[config.mk]
export PLATFORM = ihp-sg13g2
export DESIGN_NAME = card_dealer
export DESIGN_NICKNAME = d
export VERILOG_FILES = /design/src/rtl/card_dealer.sv
export SDC_FILE = /design/constraint.sdc
export NUM_CORES = 1
export LEC_CHECK = 0
export BUFFER_PORTS_ARGS = -buffer_cell sg13g2_buf_2
export CORE_ASPECT_RATIO = 1.2
export CORE_MARGIN = 25
export CORE_UTILIZATION = 64
export CTS_CLUSTER_DIAMETER = 40
export DETAILED_ROUTE_END_ITERATION = 10
export PLACE_DENSITY_LB_ADDON = 0.2
export SYNTH_ARGS = -nofsm -noshare
export SYNTH_HDL_FRONTEND = slang
export SYNTH_SLANG_ARGS = --single-unit
[constraint.sdc]
create_clock -name clk -period 4 [get_ports clk]
set_input_delay 0.2 -clock clk [delete_from_list [all_inputs] [get_ports clk]]
set_output_delay 0.2 -clock clk [all_outputs]
set_load 0.02 [all_outputs]
[src/rtl/card_dealer.sv]
// Blackjack card dealer: draws rank nibbles from an LFSR, tracks a 52-card deck
// with 13 per-rank counters, and falls back to a deterministic scan after MAX_TRIES misses.

module card_dealer_rank (
  input  logic       clk,
  input  logic       reset,
  input  logic       refill,
  input  logic       take,
  output logic [2:0] count
);
  always_ff @(posedge clk) begin
    if (reset || refill) count <= 3'd4;
    else if (take)       count <= count - 3'd1;
  end
endmodule

module card_dealer #(
  parameter int MAX_TRIES = 32
) (
  input  logic       clk,
  input  logic       reset,
  input  logic [3:0] rnd_in,
  output logic       rnd_enable,
  input  logic       deal_req,
  input  logic       new_deck,
  output logic       card_valid,
  output logic [3:0] card_rank,
  output logic [3:0] card_points,
  output logic [5:0] cards_left,
  output logic       deck_empty,
  output logic       busy,
  output logic       deal_err
);
  localparam int NUM_RANKS = 13;

  typedef enum logic [1:0] {IDLE, DRAW, SCAN} state_t;

  state_t state_q, state_d;
  logic [7:0] tries_q, tries_d;
  logic [3:0] idx_q, idx_d;
  logic [NUM_RANKS-1:0][2:0] counts;
  logic [NUM_RANKS-1:0] take_vec;
  logic [15:0] avail;
  logic [3:0] cand, cand_pts;
  logic take, refill, valid_d, err_d;

  genvar g;
  generate
    for (g = 0; g < NUM_RANKS; g++) begin : g_rank
      assign take_vec[g] = take && (cand == 4'(g + 1));
      card_dealer_rank u_rank (
        .clk    (clk),
        .reset  (reset),
        .refill (refill),
        .take   (take_vec[g]),
        .count  (counts[g])
      );
    end
  endgenerate

  // avail is indexed by rank; entries 0, 14 and 15 are never dealable
  always_comb begin
    avail = '0;
    for (int i = 0; i < NUM_RANKS; i++) avail[i+1] = (counts[i] != 3'd0);
  end

  assign cand = (state_q == SCAN) ? idx_q : rnd_in;

  always_comb begin
    if (cand == 4'd1)      cand_pts = 4'd11;
    else if (cand > 4'd10) cand_pts = 4'd10;
    else                   cand_pts = cand;
  end

  always_comb begin
    state_d = state_q;
    tries_d = tries_q;
    idx_d   = idx_q;
    take    = 1'b0;
    refill  = 1'b0;
    valid_d = 1'b0;
    err_d   = 1'b0;
    unique case (state_q)
      IDLE: begin
        if (new_deck) refill = 1'b1;
        else if (deal_req) begin
          if (deck_empty) err_d = 1'b1;
          else begin
            tries_d = 8'd0;
            state_d = DRAW;
          end
        end
      end
      DRAW: begin
        if (new_deck) begin
          refill  = 1'b1;
          state_d = IDLE;
        end else if (avail[cand]) begin
          take    = 1'b1;
          valid_d = 1'b1;
          state_d = IDLE;
        end else if (tries_q == 8'(MAX_TRIES - 1)) begin
          idx_d   = 4'd1;
          state_d = SCAN;
        end else begin
          tries_d = tries_q + 8'd1;
        end
      end
      SCAN: begin
        if (new_deck) begin
          refill  = 1'b1;
          state_d = IDLE;
        end else if (avail[cand]) begin
          take    = 1'b1;
          valid_d = 1'b1;
          state_d = IDLE;
        end else begin
          idx_d = idx_q + 4'd1;
        end
      end
      default: state_d = IDLE;
    endcase
  end

  always_ff @(posedge clk) begin
    if (reset) begin
      state_q     <= IDLE;
      tries_q     <= 8'd0;
      idx_q       <= 4'd0;
      card_valid  <= 1'b0;
      deal_err    <= 1'b0;
      card_rank   <= 4'd0;
      card_points <= 4'd0;
      cards_left  <= 6'd52;
    end else begin
      state_q    <= state_d;
      tries_q    <= tries_d;
      idx_q      <= idx_d;
      card_valid <= valid_d;
      deal_err   <= err_d;
      if (take) begin
        card_rank   <= cand;
        card_points <= cand_pts;
      end
      if (refill)    cards_left <= 6'd52;
      else if (take) cards_left <= cards_left - 6'd1;
    end
  end

  assign rnd_enable = (state_q == DRAW);
  assign busy       = (state_q != IDLE);
  assign deck_empty = (cards_left == 6'd0);

endmodule

## After elaboration in Yosys (flattened, before gate mapping)

Index checks and enable logic that the tools add are counted.

| storage, ports and cells | value |
|---|---|
| word-level logic and storage cells | 140 |
| bits in registers | 69 |

| operators by class | value |
|---|---|
| add/subtract/negate cells | 16 |
| bitwise operators | 2 |
| magnitude comparators | 2 |
| equal/unequal tests | 27 |
| multiplexer cells | 33 |
| reductions and logical operators | 39 |

Operator list:

| cell | number |
|---|---|
| $mux W8 | 6 |
| $reduce_bool A3 Y1 | 13 |
| $sub A3 B1 Y3 const B | 13 |
| $mux W4 | 8 |
| $eq A4 B4 Y1 const B | 6 |
| $eq A4 B3 Y1 const B | 4 |
| $mux W2 | 8 |
| $ne A2 B2 Y1 const B | 8 |
| $pmux W8 S2 | 1 |
| $logic_and A1 B1 Y1 | 13 |
| $add A8 B1 Y8 const B | 1 |
| $eq A4 B2 Y1 const B | 2 |
| $eq A8 B5 Y1 const B | 1 |
| $pmux W4 S2 | 1 |
| $mux W1 | 7 |
| $reduce_and A7 Y1 | 1 |
| $logic_not A6 Y1 | 1 |
| $pmux W2 S3 | 1 |
| $reduce_and A6 Y1 | 1 |
| $reduce_bool A2 Y1 | 3 |
| $sub A6 B1 Y6 const B | 1 |
| $lt A4 B5 Y1 const B | 1 |
| $reduce_and A5 Y1 | 1 |
| $add A4 B1 Y4 const B | 1 |
| 14 further kinds | 16 |

## Depth between registers and ports, before layout

Gate-level depths: netlist of the first run.

| depth | value |
|---|---|
| depth after elaboration | 8 |
| depth in mapped cells | 12 |

## By module

Synthesis of the first run repeated with hierarchy kept, for this count alone.

| unflattened totals | value |
|---|---|
| cell total of the unflattened synthesis | 425 |
| area, all modules | 7,019.7 um2 |

Modules (own cells, without submodules):

| module | times used | area an instance (um2) | seq. area each (um2) | cells an instance |
|---|---|---|---|---|
| card_dealer | 1 | 3,717.5 | 1,469.7 | 256 |
| card_dealer_rank | 13 | 254.0 | 147.0 | 13 |

## Worst setup path after synthesis of the first run

OpenSTA, ideal clock, no wires.

| path | value |
|---|---|
| path kind | register -> register |
| from | reg state_q[0] |
| to | reg idx_q[0] |
| buffers on the path | 2 |
| arrival | 1.453 ns |
| path slack | 2.409 ns |
| stages on the path, launching flop included | 11 |
| period minus slack after synthesis | 1.591 ns |
| setup time | 0.138 ns |
| data required time | 3.862 ns |
| cells stage by stage | dfrbpq_1 > nand2b_2 > buf_8 > mux2_1 > a22oi_1 > nand3_1 > a221oi_1 > buf_4 > nand2b_2 > or2_1 > a221oi_1 |

| between the ends | value |
|---|---|
| word-level cells in the longest chain between the ends | 6 |
| elaborated cells between the ends (all ways) | 13 |
| those cells by class | eq/ne (7); mux (4); reduce/logical (2) |

Ends and longest elaborated chain:

| what | RTL line | text |
|---|---|---|
| start: declaration | 38 | `state_t state_q, state_d;` |
| start signal: assignment | 136 | `state_q <= state_d;` |
| $eq A2 B2 Y1 | 67, 83 |  |
| $mux W4 | 67 | `assign cand = (state_q == SCAN) ? idx_q : rnd_in;` |
| $bmux W1 S4 | 98, 113 |  |
| $mux W1 (not written as such) | 98, 113 |  |
| $ne A2 B2 Y1 (no line) | n/a |  |
| $reduce_and A6 Y1 (no line) | n/a |  |
| end signal: assignment | 138 | `idx_q <= idx_d;` |
| end: declaration | 40 | `logic [3:0] idx_q, idx_d;` |

Parallel ways exist; a longest one is shown, timed or not. The select of a mux whose other input is x is not followed.
A chain may end at the register's enable or synchronous reset.

## Worst setup path in the final report of the first run

| path | value |
|---|---|
| from | reg state_q[0] |
| to | reg card_rank[0] |

| between the ends | value |
|---|---|
| word-level cells in the longest chain between the ends | 7 |
| elaborated cells between the ends (all ways) | 9 |
| those cells by class | eq/ne (2); mux (6); reduce/logical (1) |

Ends and longest elaborated chain:

| what | RTL line | text |
|---|---|---|
| $eq A2 B2 Y1 | 67, 83 |  |
| $mux W4 | 67 |  |
| $bmux W1 S4 | 98, 113 |  |
| $mux W1 (not written as such) | 98, 113 |  |
| $mux W1 | 98, 113 |  |
| $mux W1 | 95 | `if (new_deck) begin` |
| $mux W1 | n/a |  |
| end signal: assignment | 142 | `card_rank <= cand;` |
| end: declaration | 27 | `output logic [3:0] card_rank,` |

Parallel ways exist; a longest one is shown, timed or not. The select of a mux whose other input is x is not followed.

==> flow_summary.ini, run 1 <==
[outcome]
status = finished, violations left
violations = max-fanout violations

[die]
fp.dieH_um = 160.9
tapCellCount = 0
die-area_mm2 = 0.02293
io_pins = 27
start_util_pct = 67.65
core_mm2 = 0.009703
rows = 28
fp.dieW_um = 142.5

[min_path]
hold_path.class = input port to flip-flop
hold_start = reset

[clock_tree]
cts_tree = built
postCtsHoldBufs = 0
root_buffer = buf_4
clk_path_buf_depth = 2
cts_max_level = 4
cts.repair.resized = 0
clk_pin_slew_ns = 0.03
postCtsSetupBuffers = 0
numCtsBuffers = 17
cts.sinks = 69
clk_latency_ns = 0.33

[place]
routabilityCongestion = 0.4987
portBuffers = 26
dp_hpwl_um = 8974

[setup_path]
critPathMaxFanout = 8
crit_chain = nand2b_2, buf_1, mux2_1, a22oi_1, nand3_1, a221oi_1, buf_1, nand2b_1, buf_1, nor2_1, nor3_1
end_kind = flip-flop
critical_path.max_stage_delay_ns = 0.43
cpMaxStageDelayCell = a221oi_1
startpoint_type = flip-flop
cp.required_ns = 4.19
critPathKind = flip-flop to flip-flop
arrival_ns = 2.60
r2r-start = state_q[0]$_SDFFE_PP0P_
crit_top_cell = buf_1
crit_start = state_q[0]$_SDFFE_PP0P_

[pwr]
p_clk_share_pct = 33.9
power_switching_uw = 235.8
vdd_drop_max_v = 0.001381
power_density_mw_per_mm2 = 192.0
pwr-share-seq_pct = 62.0
p_leak_uw = 0.1676
pwr-share-comb_pct = 4.1
power_uw = 1477
internal_power_uw = 1241
p_sw_share_pct = 15.96

[route]
post_drt_wl_per_cell_um = 22.24
drt_iter0_markers = 227
dr_wl_metal4_um = 695
drc = 0
wirelength_um = 11630
via_count = 3026
first_pass_iters = 4
detail_route.vias_per_cell = 5.786
metal3RoutedLength_um = 4377
ant_nets = 0
wl_metal2_um = 6540

[synth]
syn_area_per_cell_um2 = 16.33
synth-compound-area-share_pct = 11.41
synthMuxAreaShare_pct = 2.211
synth_ff_type = dfrbpq_1
yosysTopAreaCell = dfrbpq_1
yosys.area.top_type_share_pct = 51.49
yosysSeqAreaShare_pct = 51.49
ys_seq_elements = 69
synth_comb_area_leader = simple AND/OR/NAND/NOR gates
synth-xor-area-share_pct = 4.423
synthTopCellsByArea = dfrbpq_1 (51%), nor2_1 (6.0%), o21ai_1 (4.3%)
syn-cell-area_mm2 = 0.006564
yosysMostFrequentCell = dfrbpq_1
synth_commonest_cells = dfrbpq_1 (69), nor2_1 (54), o21ai_1 (31)
yosysWarnings = 1
synthSimpleGateAreaFrac_pct = 26.73
syn_inst = 402
ys_types = 33

[global_route]
first_global_vias = 3011
grt_pass1_wl_um = 19150
grt_usage_pct = 7.449
antenna_found_initial = 0
grt_max_degree = 17
grt_overflow_total = 0

[sta]
worst_clock_skew_ns = 0.002757
fin_crit_sh_pct = 60.13
hold_viol_final = 0
fin_crit_ns = 2.405
fmax_ghz = 0.4158
rsz0062_at_grt = false
maxSlewHeadroom_pct = 82.87
drv_slew = 0
setup-violations-final = 0
drv_fanout = 1
final.setup.tns_ns = 0
tightest_slew_ns = 0.4296

[finish]
fin_nets = 522
num_antenna_cells = 0
utilization_pct = 79.28
syn_to_final_growth_pct = 17.19
drive_gt1_share_pct = 8.987

[run]
cap_violations = 0
==> worst max-delay path, delay by kind of cell (launching register included) <==
family	cells	cell delay [ns]
compound gates	2	0.53
buf+inv	3	0.62
mux	1	0.25
flops	1	0.21
simple gates	5	0.66
==> per-stage QoR <==
step	cells	hold slack (ns)	worst slack (ns)	instance area, um2
after global placement	495	0.2830	1.833	7241
after global routing	523	0.03013	1.406	7693
after CTS	523	0.02826	1.646	7693
after detailed placement	495	0.2870	1.690	7241
final	523	0.04345	1.595	7693
after floorplan	470	0.2697	2.409	7058
==> routing by layer <==
layer | share of wire, % | GRT usage (%) | vias up
Metal1 | - | - | 1590
Metal2 | 56 | 21.06 | 1341
Metal3 | 38 | 9.607 | 93
Metal4 | 6.0 | 0.3992 | 2
Metal5 | 0.14 | 0 | -
==> final cells by class <==
class / count / area [um2]
inverters: 14 / 76.20
clock inverters: 11 / 59.88
tie cells: 69 / 500.8
multi-input cells: 302 / 2939
clock buffers: 17 / 391.9
fillers: 406 / 2010
repair buffers: 41 / 344.7
flip-flops and latches: 69 / 3380
==> power groups by stage <==
stage                     clock network [uW]  logic [uW]  registers (uW)
after floorplan                            0        43.2             926
after global placement                     0        57.2             925
after detailed placement                   0        58.6             925
after CTS                                509        59.2             916
after global routing                     540        68.8             915
final                                    500        61.0             916
==> layout by cell type (no fill, tap or decap), drive strengths merged <==
cell	netlist	layout
a221oi	3	3
nand3	15	15
nor2b	13	13
a22oi	7	7
and2	11	11
inv	14	25
nand4	3	3
dfrbpq	69	69
or4	1	1
nand2	30	30
buf	16	58
nor2	54	54
tiehi	1	69
o21ai	31	31
nand3b	3	3
and3	1	1
a21o	7	7
nor3	22	22
or2	12	12
nor4	6	6
mux2	8	8
or3	14	14
and4	1	1
a21oi	28	28
xnor2	11	11
xor2	9	9
nand2b	12	12
==> registers in the layout (all words and copies together) (netlist names) <==
signal,count
card_points,4
deal_err,1
cards_left,6
tries_q,8
idx_q,4
g_rank.u_rank.count,39
card_rank,4
card_valid,1
state_q,2
==> kinds of logic after synthesis <==
| family | count (synthesis) |
|---|---|
| other cells | 1 |
| mux | 8 |
| compound gates | 76 |
| simple gates | 198 |
| buf+inv | 30 |
| flops | 69 |
| xor+xnor | 20 |
==> final timing paths <==
kind	to	slack, ns	depth (start not counted)
worst max-delay path	card_rank[0]$_SDFFE_PP0P_	1.59	11
worst min register to register	g_rank[12].u_rank.count[2]$_SDFFE_PP1P_	0.30	2
worst max register to register	card_rank[0]$_SDFFE_PP0P_	1.59	11
worst min-delay path	idx_q[3]$_SDFFE_PP0P_	0.04	2
Note: power is estimated with default switching activity, not from simulation.
==> run 2: changes to the inputs <==
--- a/config.mk
+++ b/config.mk
@@ -8,7 +8,7 @@
 export BUFFER_PORTS_ARGS = -buffer_cell sg13g2_buf_2
 export CORE_ASPECT_RATIO = 1.2
 export CORE_MARGIN = 25
-export CORE_UTILIZATION = 64
+export CORE_UTILIZATION = 54
 export CTS_CLUSTER_DIAMETER = 40
 export DETAILED_ROUTE_END_ITERATION = 10
 export PLACE_DENSITY_LB_ADDON = 0.2
==> constraint.sdc (replaced) <==
create_clock -name clk -period 2.2 [get_ports clk]
set_input_delay 0.11 -clock clk [delete_from_list [all_inputs] [get_ports clk]]
set_output_delay 0.11 -clock clk [all_outputs]
set_load 0.02 [all_outputs]
==> flow_summary.ini, run 2 (synthesized netlist as in run 1, its figures left out) <==
[clock_tree]
clk_path_buf_depth = 2
postCtsHoldBufs = 0
clk_latency_ns = 0.33
postCtsSetupBuffers = 0
root_buffer = buf_4
cts.repair.resized = 0
cts_tree = built
clk_pin_slew_ns = 0.03
cts_max_level = 4
numCtsBuffers = 17
cts.sinks = 69

[outcome]
violations = max-fanout violations
status = finished, violations left

[pwr]
p_clk_share_pct = 34.1
p_sw_share_pct = 16.24
pwr-share-comb_pct = 4.2
pwr-share-seq_pct = 61.7
power_density_mw_per_mm2 = 348.5
internal_power_uw = 2259
power_switching_uw = 438.0
p_leak_uw = 0.2827
vdd_drop_max_v = 0.002989

[finish]
largest_reg_flops = 39
design_area_mm2 = 0.007738
top_regs = g_rank.u_rank.count: 39 flops, tries_q: 8 flops, cards_left: 6 flops
syn_to_final_growth_pct = 17.88
nFillCells = 584
utilization_pct = 66.14
most-common-layout-cells = dfrbpq_1 (69), tiehi (69), nor2_1 (54)
fin_nets = 528
regMostFlops = g_rank.u_rank.count
num_antenna_cells = 0
drive_gt1_share_pct = 9.074
fin_cells = 529

[route]
dr_wl_metal4_um = 376
detail_route.vias_per_cell = 5.605
drc = 0
first_pass_iters = 4
post_drt_wl_per_cell_um = 20.95
drt_iter0_markers = 198
wirelength_um = 11080
wl_metal2_um = 6052
via_count = 2965
metal3RoutedLength_um = 4654
ant_nets = 0

[sta]
fin_crit_ns = 2.042
timing.final.ws_setup_ns = 0.1580
hold_viol_final = 0
fin_crit_sh_pct = 92.82
rsz0062_at_grt = false
drv_slew = 0
setup-violations-final = 0
fmax_ghz = 0.4897
maxSlewHeadroom_pct = 86.18
worst_clock_skew_ns = 0.005039
drv_fanout = 1
final.setup.tns_ns = 0
tightest_slew_ns = 0.3464

[setup_path]
cpMaxStageDelayCell = mux2_1
critPathMaxFanout = 8
crit_top_cell = buf_1
arrival_ns = 2.25
crit_chain = nand2b_2, buf_2, mux2_1, a22oi_1, a21oi_1, a221oi_1, buf_1, buf_1, buf_1, nor2_1, xnor2_1, nor2_1
cp.required_ns = 2.41
crit_family = buffers and inverters
startpoint_type = flip-flop
r2r-start = state_q[0]$_SDFFE_PP0P_
r2r_setup_slack_ns = 0.16
r2r-end = g_rank[12].u_rank.count[0]$_SDFFE_PP0P_
end_kind = flip-flop
critPathKind = flip-flop to flip-flop
critical_path.max_stage_delay_ns = 0.22
reg2reg_depth = 12
critPathBufInv = 4

[die]
rows = 31
tapCellCount = 0
die-area_mm2 = 0.02573
core_mm2 = 0.01170
start_util_pct = 56.11
fp.dieW_um = 150.7
io_pins = 27
fp.dieH_um = 170.8

[place]
portBuffers = 26
routabilityCongestion = 0.4713
dp_hpwl_um = 8483
pre_cts_ws_ns = 0.2456
dp_cells = 501
dpl_cell_area_mm2 = 0.007287

[min_path]
hold_path_depth = 4
hold_start = deal_req
hold_path.class = input port to flip-flop
min_to = deal_err$_SDFF_PP0_

[global_route]
grt_overflow_total = 0
grt_max_degree = 17
antenna_found_initial = 0
grt_usage_pct = 6.329
grt_pass1_wl_um = 18090
first_global_vias = 2984

[run]
cap_violations = 0
[run 2: cell types whose count changed in the layout (fill, tap and decap cells not counted)]
cell and delta:
buf_2 +1, buf_1 +5
[run 2: power groups by stage]
stage	registers [uW]	clock network, uW	logic (uW)
after floorplan	1680	0	78.5
after global routing	1660	996	128
final	1660	919	113
after CTS	1660	942	111
after global placement	1680	0	109
after detailed placement	1680	0	110
[run 2: worst register-to-register path, stage delays in order, from the launching register on]
cell and delay, ns:
dfrbpq_1 0.21, nand2b_2 0.15, buf_2 0.14, mux2_1 0.22, a22oi_1 0.15, a21oi_1 0.11
a221oi_1 0.20, buf_1 0.15, buf_1 0.19, buf_1 0.14, nor2_1 0.07, xnor2_1 0.12
nor2_1 0.07
[run 2: final cells by class]
type	count	area [um2]	area share (%)
multi-input cells	302	2939	37.98
clock buffers	17	391.9	5.064
flip-flops and latches	69	3380	43.68
clock inverters	11	59.88	0.7737
inverters	14	76.20	0.9848
tie cells	69	500.8	6.471
repair buffers	47	390.1	5.041
[run 2: how the worst max path moves through the flow]
stage / startpoint / end / slack (ns) / cells after the start
after CTS: state_q[0]$_SDFFE_PP0P_ / g_rank[12].u_rank.count[0]$_SDFFE_PP0P_ / 0.20 / 12
after global routing: state_q[0]$_SDFFE_PP0P_ / g_rank[12].u_rank.count[0]$_SDFFE_PP0P_ / 0.01 / 12
after global placement: state_q[0]$_SDFFE_PP0P_ / g_rank[12].u_rank.count[1]$_SDFFE_PP0P_ / 0.35 / 12
after detailed placement: state_q[0]$_SDFFE_PP0P_ / g_rank[12].u_rank.count[0]$_SDFFE_PP0P_ / 0.25 / 12
after floorplan: state_q[0]$_SDFFE_PP0P_ / idx_q[0]$_SDFFE_PP0P_ / 0.61 / 10
final: state_q[0]$_SDFFE_PP0P_ / g_rank[12].u_rank.count[0]$_SDFFE_PP0P_ / 0.16 / 12
[run 2: metal layers]
layer / share of wire [%] / track usage, % / up-vias
Metal4: 3.4 / 0 / 0
Metal1: - / - / 1606
Metal2: 55 / 16.43 / 1296
Metal5: 0 / 0 / -
Metal3: 42 / 9.620 / 63
[run 2: stage by stage]
step | hold slack (ns) | total power (uW)
floorplan | 0.2401 | 1762
global placement | 0.2835 | 1790
detailed placement | 0.2852 | 1792
CTS | 0.05748 | 2717
global route | 0.05484 | 2788
finish | 0.06634 | 2697
==> run 3: changes to the inputs <==
--- a/config.mk
+++ b/config.mk
@@ -8,7 +8,7 @@
 export BUFFER_PORTS_ARGS = -buffer_cell sg13g2_buf_2
 export CORE_ASPECT_RATIO = 1.2
 export CORE_MARGIN = 25
-export CORE_UTILIZATION = 54
+export CORE_UTILIZATION = 48
 export CTS_CLUSTER_DIAMETER = 40
 export DETAILED_ROUTE_END_ITERATION = 10
 export PLACE_DENSITY_LB_ADDON = 0.2
==> flow_summary.ini, run 3 (synthesized netlist as in run 1, its figures left out) <==
[setup_path]
r2r-start = state_q[0]$_SDFFE_PP0P_
critPathMaxFanout = 8
r2r-end = card_points[2]$_SDFFE_PP0P_
startpoint_type = flip-flop
r2r_setup_slack_ns = 0.17
setup.worst_path.end = card_points[2]$_SDFFE_PP0P_
cp.required_ns = 2.41
arrival_ns = 2.24
reg2reg_depth = 11
critPathKind = flip-flop to flip-flop
end_kind = flip-flop
crit_start = state_q[0]$_SDFFE_PP0P_

[sta]
setup-violations-final = 0
holdWs_ns = 0.03905
final.setup.tns_ns = 0
worst_clock_skew_ns = 0.004358
rsz0062_at_grt = false
maxSlewHeadroom_pct = 81.84
fin_crit_ns = 2.029
fmax_ghz = 0.4928
drv_fanout = 1
drv_slew = 0
tightest_slew_ns = 0.4553
hold_viol_final = 0
fin_crit_sh_pct = 92.25

[finish]
top_regs = g_rank.u_rank.count: 39 flops, tries_q: 8 flops, cards_left: 6 flops
syn_to_final_growth_pct = 18.05
fin_cells = 528
nFillCells = 731
drive_gt1_share_pct = 9.091
num_antenna_cells = 0
regMostFlops = g_rank.u_rank.count
largest_reg_flops = 39
most-common-layout-cells = dfrbpq_1 (69), tiehi (69), nor2_1 (54)
fin_nets = 527

[route]
metal3RoutedLength_um = 4725
drc = 0
detail_route.vias_per_cell = 5.746
wirelength_um = 11290
dr_wl_metal4_um = 301
drt_iter0_markers = 220
ant_nets = 0
first_pass_iters = 4
post_drt_wl_per_cell_um = 21.37
wl_metal2_um = 6258
via_count = 3034

[clock_tree]
root_buffer = buf_4
clk_latency_ns = 0.34
cts.sinks = 69
cts_max_level = 4
numCtsBuffers = 17
cts_tree = built
postCtsSetupBuffers = 0
clk_pin_slew_ns = 0.03
clk_path_buf_depth = 2

[outcome]
status = finished, violations left
violations = max-fanout violations

[place]
dp_cells = 499
dp_hpwl_um = 8663
portBuffers = 26
routabilityCongestion = 0.5288

[die]
start_util_pct = 49.61
fp.dieW_um = 156.8
die-area_mm2 = 0.02792
io_pins = 27
rows = 33
core_mm2 = 0.01323
fp.dieH_um = 178.1
tapCellCount = 0

[pwr]
vdd_drop_max_v = 0.003092
p_sw_share_pct = 16.20
power_density_mw_per_mm2 = 347.9
internal_power_uw = 2259
p_leak_uw = 0.3731
power_switching_uw = 436.7
pwr-share-seq_pct = 61.8
pwr-share-comb_pct = 4.2
power_uw = 2696
p_clk_share_pct = 34.0

[global_route]
first_global_vias = 2996
grt_max_degree = 17
grt_overflow_total = 0
grt_pass1_wl_um = 18380
grt_usage_pct = 5.855
antenna_found_initial = 0

[run]
cap_violations = 0

[min_path]
hold_path.class = input port to flip-flop
hold_path_depth = 4
run 3: cell count changes in the layout (fill, tap and decap cells not counted):
cell,before,now
buf_1,20,19
nor4_2,0,1
dlygate4sd3_1,0,1
nor4_1,6,5
buf_2,27,26
run 3: per-layer routing:
layer   share of wire (%)  track usage, %  vias to the layer above
Metal1                  -               -                     1600
Metal2                 55           15.23                     1361
Metal3                 42           8.816                       73
Metal4                2.7         0.09878                        0
Metal5                  0               0                        -
run 3: critical path, stage by stage, from the launching register on:
cell and delay [ns]:
dfrbpq_1 0.21, nand2b_2 0.13, buf_1 0.19, mux2_1 0.25, a22oi_1 0.14, a21oi_1 0.10, a221oi_1 0.22, buf_1 0.20
nand2b_1 0.17, buf_1 0.14, nand2_1 0.07, a21oi_1 0.07
run 3: per-stage QoR:
stage	setup WS [ns]	area [um2]	util, %
2_1_floorplan	0.6093	7058	-
6_report	0.1706	7749	58.56
3_3_place_gp	0.2667	7270	54.94
5_1_grt	0.009035	7749	58.56
4_1_cts	0.1855	7738	58.48
3_5_place_dp	0.2031	7270	54.94
run 3: how the worst min path moves through the flow:
stage	startpoint	to	slack (ns)
floorplan	new_deck	deal_err$_SDFF_PP0_	0.24
global placement	g_rank[0].u_rank.count[2]$_SDFFE_PP1P_	g_rank[0].u_rank.count[2]$_SDFFE_PP1P_	0.28
detailed placement	g_rank[0].u_rank.count[2]$_SDFFE_PP1P_	g_rank[0].u_rank.count[2]$_SDFFE_PP1P_	0.29
CTS	deal_req	deal_err$_SDFF_PP0_	0.03
global route	deal_req	deal_err$_SDFF_PP0_	0.04
finish	deal_req	deal_err$_SDFF_PP0_	0.04
run 3: power by group through the flow:
stage                     Combinational, uW  Sequential (uW)  Clock, uW
after global routing                    128             1660        993
after floorplan                        78.5             1680          0
after global placement                  108             1680          0
final                                   114             1660        917
after CTS                               111             1660        936
after detailed placement                109             1680          0
run 3: final cells by class:
class | instances | area [um2] | area share [%]
multi-input combinational | 302 | 2950 | 38.07
clock buffer | 17 | 391.9 | 5.057
sequential | 69 | 3380 | 43.62
timing repair buffer | 46 | 390.1 | 5.034
tie | 69 | 500.8 | 6.462
clock inverter | 11 | 59.88 | 0.7727
inverter | 14 | 76.20 | 0.9834
run 3: timing repair:
action / CTS / global route
resized for setup: 0 / 1
setup endpoints to repair: 0 / 1
hold endpoints to repair: 3 / 0
hold buffers: 1 / 0
